<file path="config.mk">
export PLATFORM = asap7
export DESIGN_NAME = int_ctrl_flat
export DESIGN_NICKNAME = d
export VERILOG_FILES = /design/src/rtl/int_ctrl_if.sv /design/src/rtl/int_ctrl.sv /design/src/flat_wrapper.sv
export SDC_FILE = /design/constraint.sdc
export NUM_CORES = 1
export LEC_CHECK = 0
export ABC_CLOCK_PERIOD_IN_PS = 131
export BUFFER_PORTS_ARGS = -buffer_cell BUFx4_ASAP7_75t_R
export CAP_MARGIN = 20
export CELL_PAD_IN_SITES_DETAIL_PLACEMENT = 1
export CELL_PAD_IN_SITES_GLOBAL_PLACEMENT = 1
export CORE_MARGIN = 1.5
export CORE_UTILIZATION = 22
export CORNER = BC
export DETAILED_ROUTE_END_ITERATION = 10
export GPL_ROUTABILITY_DRIVEN = 0
export GPL_TIMING_DRIVEN = 0
export HOLD_SLACK_MARGIN = 2.0
export PLACE_DENSITY_LB_ADDON = 0.1
export SLEW_MARGIN = 5
export SYNTH_ARGS = -nofsm -noshare
export SYNTH_HDL_FRONTEND = slang
export SYNTH_SLANG_ARGS = --single-unit
</file>
<file path="constraint.sdc">
# times in ps, capacitances in fF
create_clock -name clk -period 131 [get_ports clk]
set_input_delay 6.55 -clock clk [delete_from_list [all_inputs] [get_ports clk]]
set_output_delay 6.55 -clock clk [all_outputs]
set_load 2 [all_outputs]
</file>
<file path="src/rtl/int_ctrl_if.sv">
// ----------------------------------------------------------------------------
// int_ctrl_if
// Word-addressed register bus between the Bridge and the interrupt controller.
//   Addr [31:2] : word address (controller decodes Addr[4:2] only)
//   WE          : one-cycle write strobe, asserted only when the block is selected
//   Din  [31:0] : write data (controller uses bits [5:0])
//   Dout [31:0] : combinational read data
// Modports: master = Bridge side, slave = controller side.
// ----------------------------------------------------------------------------
interface int_ctrl_if;
    logic [31:2] Addr;
    logic        WE;
    logic [31:0] Din;
    logic [31:0] Dout;

    modport master (output Addr, output WE, output Din, input Dout);
    modport slave  (input Addr, input WE, input Din, output Dout);
endinterface

</file>
<file path="src/rtl/int_ctrl.sv">
// ----------------------------------------------------------------------------
// int_ctrl
// Memory-mapped interrupt controller feeding the CPU's HWInt[5:0] input.
// Six request lines are latched as edge- or level-sensitive PENDING bits,
// masked by software, and presented with a priority-encoded source index.
//
// Ports:
//   clk      : system clock (single domain)
//   reset    : synchronous, active-high reset
//   bus      : int_ctrl_if.slave register bus (Addr/WE/Din/Dout)
//   irq_src  : request lines (0 Timer0, 1 Timer1, 2 external, 3..5 spare)
//   HWInt    : PENDING & MASK
//   irq_any  : OR of HWInt
//   irq_id   : index of lowest set HWInt bit, 7 when none
//
// Register map (word offset Addr[4:2]):
//   0 PENDING (R, W1C on edge bits)  1 MASK (RW)  2 MODE (RW, 1 = edge)
//   3 RAW (RO)  4 FORCE (WO, reads 0)  5..7 read 0
//
// Configuration macro INT_CTRL_EDGE_EN:
//   defined   - edge detection, src_q, W1C clearing and FORCE are built.
//   undefined - every source is level-sensitive; MODE reads 0, MODE/PENDING/
//               FORCE writes are ignored; RESET_MODE is unused.
// ----------------------------------------------------------------------------
module int_ctrl #(
    parameter logic [5:0] RESET_MASK = 6'b000111,
    parameter logic [5:0] RESET_MODE = 6'b000011
) (
    input  logic             clk,
    input  logic             reset,
    int_ctrl_if.slave        bus,
    input  logic [5:0]       irq_src,
    output logic [5:0]       HWInt,
    output logic             irq_any,
    output logic [2:0]       irq_id
);

    logic [2:0] offset;
    logic       wr_mask;
    logic [5:0] pend_q, pend_d;
    logic [5:0] mask_q;
    logic [5:0] mode_rd;

    assign offset  = bus.Addr[4:2];
    assign wr_mask = bus.WE && (offset == 3'd1);

`ifdef INT_CTRL_EDGE_EN
    logic       wr_pend, wr_mode, wr_force;
    logic [5:0] mode_q, src_q;
    logic [5:0] edge_set, edge_clr;

    assign wr_pend  = bus.WE && (offset == 3'd0);
    assign wr_mode  = bus.WE && (offset == 3'd2);
    assign wr_force = bus.WE && (offset == 3'd4);

    // Set terms are OR-ed in after the clear so a simultaneous set wins.
    assign edge_set = (irq_src & ~src_q) | ({6{wr_force}} & bus.Din[5:0]);
    assign edge_clr = {6{wr_pend}} & bus.Din[5:0];
    assign pend_d   = (mode_q & ((pend_q & ~edge_clr) | edge_set))
                    | (~mode_q & irq_src);
    assign mode_rd  = mode_q;

    // NOTE: sequential state uses non-blocking assignments so every register
    // samples the pre-edge value of every other register.
    always_ff @(posedge clk) begin
        if (reset) begin
            mode_q <= RESET_MODE;
            src_q  <= '0;
        end else begin
            src_q <= irq_src;
            if (wr_mode) begin
                mode_q <= bus.Din[5:0];
            end
        end
    end

    logic unused_bits;
    assign unused_bits = &{1'b0, bus.Addr[31:5], bus.Din[31:6]};
`else
    // Every source is level-sensitive: PENDING simply tracks the inputs.
    assign pend_d  = irq_src;
    assign mode_rd = '0;

    logic unused_bits;
    assign unused_bits = &{1'b0, bus.Addr[31:5], bus.Din[31:6], RESET_MODE};
`endif

    always_ff @(posedge clk) begin
        if (reset) begin
            pend_q <= '0;
            mask_q <= RESET_MASK;
        end else begin
            pend_q <= pend_d;
            if (wr_mask) begin
                mask_q <= bus.Din[5:0];
            end
        end
    end

    assign HWInt   = pend_q & mask_q;
    assign irq_any = |HWInt;

    // Scan from the top so the lowest set bit (highest priority) wins.
    // NOTE: combinational outputs get a default first so no path infers a latch.
    always_comb begin
        irq_id = 3'd7;
        for (int i = 5; i >= 0; i--) begin
            if (HWInt[i]) begin
                irq_id = 3'(i);
            end
        end
    end

    always_comb begin
        bus.Dout = '0;
        case (offset)
            3'd0:    bus.Dout[5:0] = pend_q;
            3'd1:    bus.Dout[5:0] = mask_q;
            3'd2:    bus.Dout[5:0] = mode_rd;
            3'd3:    bus.Dout[5:0] = irq_src;
            default: bus.Dout      = '0;
        endcase
    end

endmodule

</file>
<file path="src/flat_wrapper.sv">
// flat-port wrapper written by rule: the top's interface ports become plain ports
module int_ctrl_flat 
#(
    parameter logic [5:0] RESET_MASK = 6'b000111,
    parameter logic [5:0] RESET_MODE = 6'b000011
)
  (clk, reset, irq_src, HWInt, irq_any, irq_id, bus_Addr, bus_WE, bus_Din, bus_Dout);
  int_ctrl_if bus_i ();
  input  logic clk;
  input  logic reset;
  input  logic [5:0] irq_src;
  output logic [5:0] HWInt;
  output logic irq_any;
  output logic [2:0] irq_id;
  input wire logic [$bits(bus_i.Addr)-1:0] bus_Addr;
  input wire logic [$bits(bus_i.WE)-1:0] bus_WE;
  input wire logic [$bits(bus_i.Din)-1:0] bus_Din;
  output wire logic [$bits(bus_i.Dout)-1:0] bus_Dout;
  assign bus_i.Addr = bus_Addr;
  assign bus_i.WE = bus_WE;
  assign bus_i.Din = bus_Din;
  assign bus_Dout = bus_i.Dout;
  int_ctrl #(.RESET_MASK(RESET_MASK), .RESET_MODE(RESET_MODE)) u_core (.clk(clk), .reset(reset), .bus(bus_i), .irq_src(irq_src), .HWInt(HWInt), .irq_any(irq_any), .irq_id(irq_id));
endmodule
</file>
==> run_results.csv, run 1 <==
group,metric,value,unit
clock_tree,clk_latency,30,ps
sta,rsz0062_at_grt,"yes",
sta,hold_viol,0,
clock_tree,clockBufferDepth,2,
power_and_ir_drop,share_comb_of_total_power,0.343,
detailed_routing,vias,1076,
critical_path,crit_start,"u_core.mask_q[3]",
power_and_ir_drop,switching_share,0.294,
detailed_routing,routed_wl,338,µm
sta,tns,-209,ps
power_and_ir_drop,power_frac_seq,0.395,
detailed_routing,viasPerCell,4.46,
power_and_ir_drop,power,0.377,mW
floorplanning,core_area,50.8,µm²
clock_tree,htree_levels,1,
synthesis,syn_area,11.7,µm²
final_layout,postLayoutCoreUtil,0.387,
placed_design,io_buffers,33,
run_status,violations,"negative setup slack",
detailed_routing,postRouteAntennaNets,0,
placed_design,dp_hpwl,293,µm
critical_path,r2r_slack,33,ps
job,maxCapViolations,0,
critical_path,path_max_fanout,4,
global_route,grt_pass1_vias,1103,
sta,finalMaxSlewViolations,0,
critical_path,path_class,"flip-flop to output port",
final_layout,drive_gt1_frac,0.550,
global_route,grt_max_degree,11,
synthesis,syn_area_per_cell,0.105,µm²
floorplanning,fp.dieW,10.3,µm
power_and_ir_drop,p_sw,0.111,mW
synthesis,ys_types,19,
detailed_routing,wl_per_cell,1.40,µm
global_route,grt-ovfl-total,0,
critical_path,regToRegEndpoint,"u_core.mask_q[1]",
sta,setup_slack,-30.9,ps
power_and_ir_drop,peakVddDrop,3.89,mV
floorplanning,die_y,10.3,µm
clock_tree,root_buffer,"BUFx2",
hold_path,min_path_cells,3,
power_and_ir_drop,power.leakage,12.6,nW
sta,max_freq,6180,MHz
critical_path,r2r_cells,3,
floorplanning,start_util,0.230,
critical_path,worstSetupStartpointType,"flip-flop",
final_layout,num_antenna_cells,0,
power_and_ir_drop,power_density,19200,nW/µm²
global_route,grt_pass1_wl,538,µm
sta,relSlewSlack,0.863,
final_layout,nets,261,
floorplanning,fp.dieArea,106,µm²
synthesis,synth_seq_cells,12,
run_status,status,"finished, violations left",
clock_tree,cts_tree,"done",
synthesis,yosysSeqAreaShare,0.299,
detailed_routing,drtIter0Drc,22,
sta,finClkSkew,0,ps
floorplanning,io_pins,113,
clock_tree,cts_inserted_buffers,3,
synthesis,synth_top_area_share,0.299,
detailed_routing,drtPass1Iterations,2,
power_and_ir_drop,internal-power,0.266,mW
synthesis,yosysWarningCount,1,
sta,fin_crit_sh,1.24,
sta,period_minus_slack,162,ps
global_route,track_usage,0.0392,
critical_path,cp.arrival,155,ps
floorplanning,rows,26,
synthesis,synth_top_cells_by_count,"27 x BUFx2, 14 x NOR2x1, 13 x INVx1",
synthesis,yosysMostFrequentCell,"BUFx2",
synthesis,yosys-top-cells-area,"DFFHQNx1 30%, BUFx2 17%, NOR2x1 10%",
hold_path,min_to,"u_core.pend_q[1]",
synthesis,synthesis.instances,111,
synthesis,ys_dominant_reg_cell,"DFFHQNx1",
critical_path,crit_required,124,ps
sta,worst_pin_slew,44.0,ps
final_layout,fillers,387,
synthesis,synth_top_area_cell,"DFFHQNx1",
clock_tree,clk_pin_slew,18,ps
synthesis,async_flop_share,0,
final_layout,syn_to_final_growth,68.1,%
critical_path,cp-end-kind,"output port",
detailed_routing,drc,0,
hold_path,hp-start,"irq_src[1]",
critical_path,rr_startpoint,"u_core.mask_q[1]",
power_and_ir_drop,clkPwrFrac,0.262,
clock_tree,numClockSinks,12,
sta,setup_viol,10,
hold_path,hp-class,"input pin to flip-flop",
==> state kept, by name, summed over array words and instances (netlist names) <==
name / cells
u_core.pend_q: 6
u_core.mask_q: 6
==> kinds of logic (layout without fill, tap and decap cells) <==
family          count (synthesis)  after routing  synth area share
buf+inv                        41             94             0.229
flops                          12             12             0.299
compound gates                 22             22             0.198
simple gates                   35             35             0.269
other cells                     1             26           0.00374
==> cells in the final DEF, fill, tap and decap left out <==
cell type and n:
BUFx2 39, TIELOx1 26, BUFx4 21, NOR2x1 13, INVx1 13, BUFx4f 10, AO21x1 9, AND2x2 8
DFFHQNx1 8, BUFx3 7, AO32x1 6, NAND2x1 6, OR2x2 4, BUFx6f 4, DFFHQNx2 4, OA21x2 2
OA211x2 2, NOR2x2 1, OAI21x1 1, OA222x2 1, OR3x1 1, NOR3x1 1, OR4x1 1, AO21x2 1
==> power by group through the flow <==
stage,Combinational (mW),Clock (mW),Sequential (mW)
after floorplan,0.0718,0,0.153
after global placement,0.116,0,0.153
after detailed placement,0.116,0,0.153
after CTS,0.129,0.100,0.149
after global routing,0.136,0.104,0.149
final,0.130,0.0989,0.149
==> timing repair <==
item                                    4_1_cts  5_1_grt
gates resized for setup                      16        4
hold buffers                                  9        0
endpoints found under the setup margin       13       11
hold endpoints to repair                     11        0
setup buffers                                 6        1
pin swaps                                    15        6
==> metrics by stage <==
stage | cell area (µm²) | hold WS (ps) | setup WS (ps) | cells
after floorplan | 12.8 | 8.53 | 10.0 | 136
after global placement | 17.7 | 27.8 | -7.43 | 221
after detailed placement | 17.7 | 27.9 | -7.29 | 221
after CTS | 19.4 | 4.31 | -33.1 | 240
after global routing | 19.7 | 3.31 | -36.3 | 241
final | 19.7 | 4.66 | -30.9 | 241
==> per-layer routing <==
layer | vias up | global-route usage | routed length (µm)
M1 | 463 | - | -
M2 | 509 | 0.0771 | 136
M3 | 72 | 0.0743 | 148
M4 | 32 | 0.0149 | 23
M5 | 0 | 0.0262 | 29
M6 | 0 | 0 | 0
M7 | - | 0 | 0
==> cell type report <==
cell class	instances	area, µm²	area share
Multi-Input combinational cell	57	5.53	0.281
Timing Repair Buffer	49	4.90	0.249
Sequential cell	12	3.56	0.181
Buffer	28	2.11	0.108
Tap cell	52	1.52	0.0772
Tie cell	26	1.14	0.0579
Inverter	13	0.569	0.0289
Clock buffer	4	0.335	0.0171
==> worst max-delay path by stage <==
stage | endpoint | slack, ps | cells past startpoint
after floorplan | irq_id[0] | 10 | 4
final | irq_id[0] | -31 | 5
after detailed placement | irq_id[0] | -7 | 5
after CTS | irq_id[0] | -33 | 5
after global routing | irq_id[0] | -36 | 5
after global placement | irq_id[0] | -7 | 5
==> critical path: stages (launching register included) <==
cell and delay, ps:
DFFHQNx2 50, NOR2x1 12, OR3x1 21, AO21x1 15, OA21x2 13, BUFx6f 12
(Power assumes the default switching activity.)
==> run 2: changes to the inputs <==
--- a/config.mk
+++ b/config.mk
@@ -9,15 +9,16 @@
 export BUFFER_PORTS_ARGS = -buffer_cell BUFx4_ASAP7_75t_R
 export CAP_MARGIN = 20
 export CELL_PAD_IN_SITES_DETAIL_PLACEMENT = 1
-export CELL_PAD_IN_SITES_GLOBAL_PLACEMENT = 1
+export CELL_PAD_IN_SITES_GLOBAL_PLACEMENT = 2
 export CORE_MARGIN = 1.5
-export CORE_UTILIZATION = 22
+export CORE_UTILIZATION = 16
 export CORNER = BC
 export DETAILED_ROUTE_END_ITERATION = 10
 export GPL_ROUTABILITY_DRIVEN = 0
 export GPL_TIMING_DRIVEN = 0
 export HOLD_SLACK_MARGIN = 2.0
 export PLACE_DENSITY_LB_ADDON = 0.1
+export SETUP_SLACK_MARGIN = 50.0
 export SLEW_MARGIN = 5
 export SYNTH_ARGS = -nofsm -noshare
 export SYNTH_HDL_FRONTEND = slang
==> run_results.csv, run 2 (synthesis results as in run 1) <==
group,metric,value,unit
final_layout,layout_common_cells,"39 x BUFx2, 26 x TIELOx1, 15 x BUFx3, 15 x BUFx4f, 14 x BUFx4",
clock_tree,clk_pin_slew,17,ps
clock_tree,clk_latency,29,ps
sta,finalMaxSlewViolations,0,
sta,max_freq,6270,MHz
global_route,top_usage_layer,"M2",
detailed_routing,routed_wl,377,µm
final_layout,regArea,3.56,µm²
floorplanning,die_y,11.5,µm
detailed_routing,drtPass1Iterations,2,
detailed_routing,vias,1105,
sta,relSlewSlack,0.862,
final_layout,fillers,446,
floorplanning,core_area,71.4,µm²
clock_tree,clockBufferDepth,2,
critical_path,cpPeakStageDelay,49,ps
floorplanning,start_util,0.164,
global_route,track_usage,0.0347,
run_status,violations,"negative setup slack",
critical_path,path_max_fanout,4,
floorplanning,fp.dieArea,133,µm²
clock_tree,cts_inserted_buffers,3,
final_layout,final_common_cell,"BUFx2",
final_layout,nets,269,
sta,period_minus_slack,160,ps
critical_path,crit_start,"u_core.mask_q[3]",
clock_tree,htree_levels,1,
critical_path,crit_required,124,ps
run_status,status,"finished, violations left",
power_and_ir_drop,power.leakage,13.8,nW
critical_path,cp-end-kind,"output port",
critical_path,slowest_stage,"DFFHQNx2",
sta,worst_pin_slew,44.2,ps
sta,rsz0062_at_grt,"yes",
critical_path,worstSetupStartpointType,"flip-flop",
detailed_routing,drc,0,
clock_tree,cts_tree,"done",
global_route,grt_pass1_vias,1133,
sta,setup_viol,11,
clock_tree,numClockSinks,12,
global_route,gr-usage-m2,0.0730,
final_layout,drive_gt1_frac,0.582,
placed_design,dp_slack,-6.54,ps
critical_path,path_class,"flip-flop to output port",
critical_path,crit_chain,"NOR2x1 > OR3x1 > AO21x1 > OA21x2 > BUFx6f",
global_route,grt-ovfl-total,0,
floorplanning,io_pins,113,
critical_path,rr_startpoint,"u_core.mask_q[4]",
sta,setup_slack,-28.6,ps
final_layout,top_regs,"u_core.mask_q x6, u_core.pend_q x6",
floorplanning,rows,31,
sta,finalHoldWorstSlack,5.91,ps
detailed_routing,postRouteAntennaNets,0,
placed_design,dp_hpwl,314,µm
detailed_routing,drtIter0Drc,9,
clock_tree,root_buffer,"BUFx2",
global_route,grt_max_degree,11,
critical_path,r2r_slack,32,ps
power_and_ir_drop,power_density,17500,nW/µm²
critical_path,crit_end,"irq_id[0]",
power_and_ir_drop,peakVddDrop,3.03,mV
critical_path,cp.arrival,153,ps
final_layout,multi_input_area,5.53,µm²
hold_path,hp-class,"input pin to flip-flop",
detailed_routing,viasPerCell,4.28,
floorplanning,fp.dieW,11.5,µm
global_route,grt_pass1_wl,587,µm
job,maxCapViolations,0,
final_layout,num_antenna_cells,0,
placed_design,dp_cells,231,
critical_path,r2r_cells,3,
critical_path,regToRegEndpoint,"u_core.mask_q[4]",
global_route,grt.m4_usage,0.0160,
power_and_ir_drop,power,0.362,mW
global_route,grt.m3_usage,0.0631,
sta,fin_crit_sh,1.22,
placed_design,io_buffers,33,
final_layout,final_cell_count_no_fill,258,
sta,finClkSkew,0,ps
detailed_routing,wl_per_cell,1.46,µm
final_layout,syn_to_final_growth,77.4,%
sta,hold_viol,0,
run 2: critical path: cells and delay by family, from the launching register on:
kind / cells / cell delay (ps)
AOI/OAI and AO/OA: 2 / 28
DFF: 1 / 49
buffers and inverters: 1 / 12
and+or+nand+nor: 2 / 33
run 2: where the power goes:
group	switching, mW	internal (mW)
clock network	0.0450	0.0310
registers	0.00610	0.143
logic	0.0579	0.0793
run 2: timing repair:
action / CTS / global route
gates cloned: 1 / 0
resized for setup: 31 / 0
setup buffers: 9 / 5
pin swaps: 21 / 16
hold buffers: 8 / 1
setup endpoints to repair: 22 / 22
endpoints found under the hold margin: 10 / 1
run 2: per-layer routing:
metal	share of wire	routed length (µm)
M7	0	0
M6	0	0
M5	0.061	23
M4	0.11	42
M3	0.43	162
M2	0.39	148
run 2: layout make-up:
type | count | share of cell area
timing repair buffer | 57 | 0.276
multi-input combinational | 57 | 0.266
sequential | 12 | 0.171
buffer | 28 | 0.102
tap | 62 | 0.0871
tie | 26 | 0.0548
inverter | 13 | 0.0316
clock buffer | 3 | 0.0105
run 2: how the worst min path moves through the flow:
stage	slack [ps]	cells past startpoint	from	end
after floorplan	9	1	reset	u_core.mask_q[0]
final	6	3	irq_src[4]	u_core.pend_q[4]
after detailed placement	28	2	irq_src[2]	u_core.pend_q[2]
after global placement	28	2	irq_src[5]	u_core.pend_q[5]
after CTS	3	2	bus_Din[4]	u_core.mask_q[4]
after global routing	5	3	irq_src[4]	u_core.pend_q[4]
run 2: through the flow:
| stage | util | instance area [µm²] | setup TNS, ps |
|---|---|---|---|
| floorplan | - | 12.8 | 0 |
| global placement | 0.252 | 18.0 | -7.86 |
| detailed placement | 0.252 | 18.0 | -8.52 |
| CTS | 0.283 | 20.2 | -241 |
| global route | 0.291 | 20.7 | -278 |
| finish | 0.291 | 20.7 | -221 |
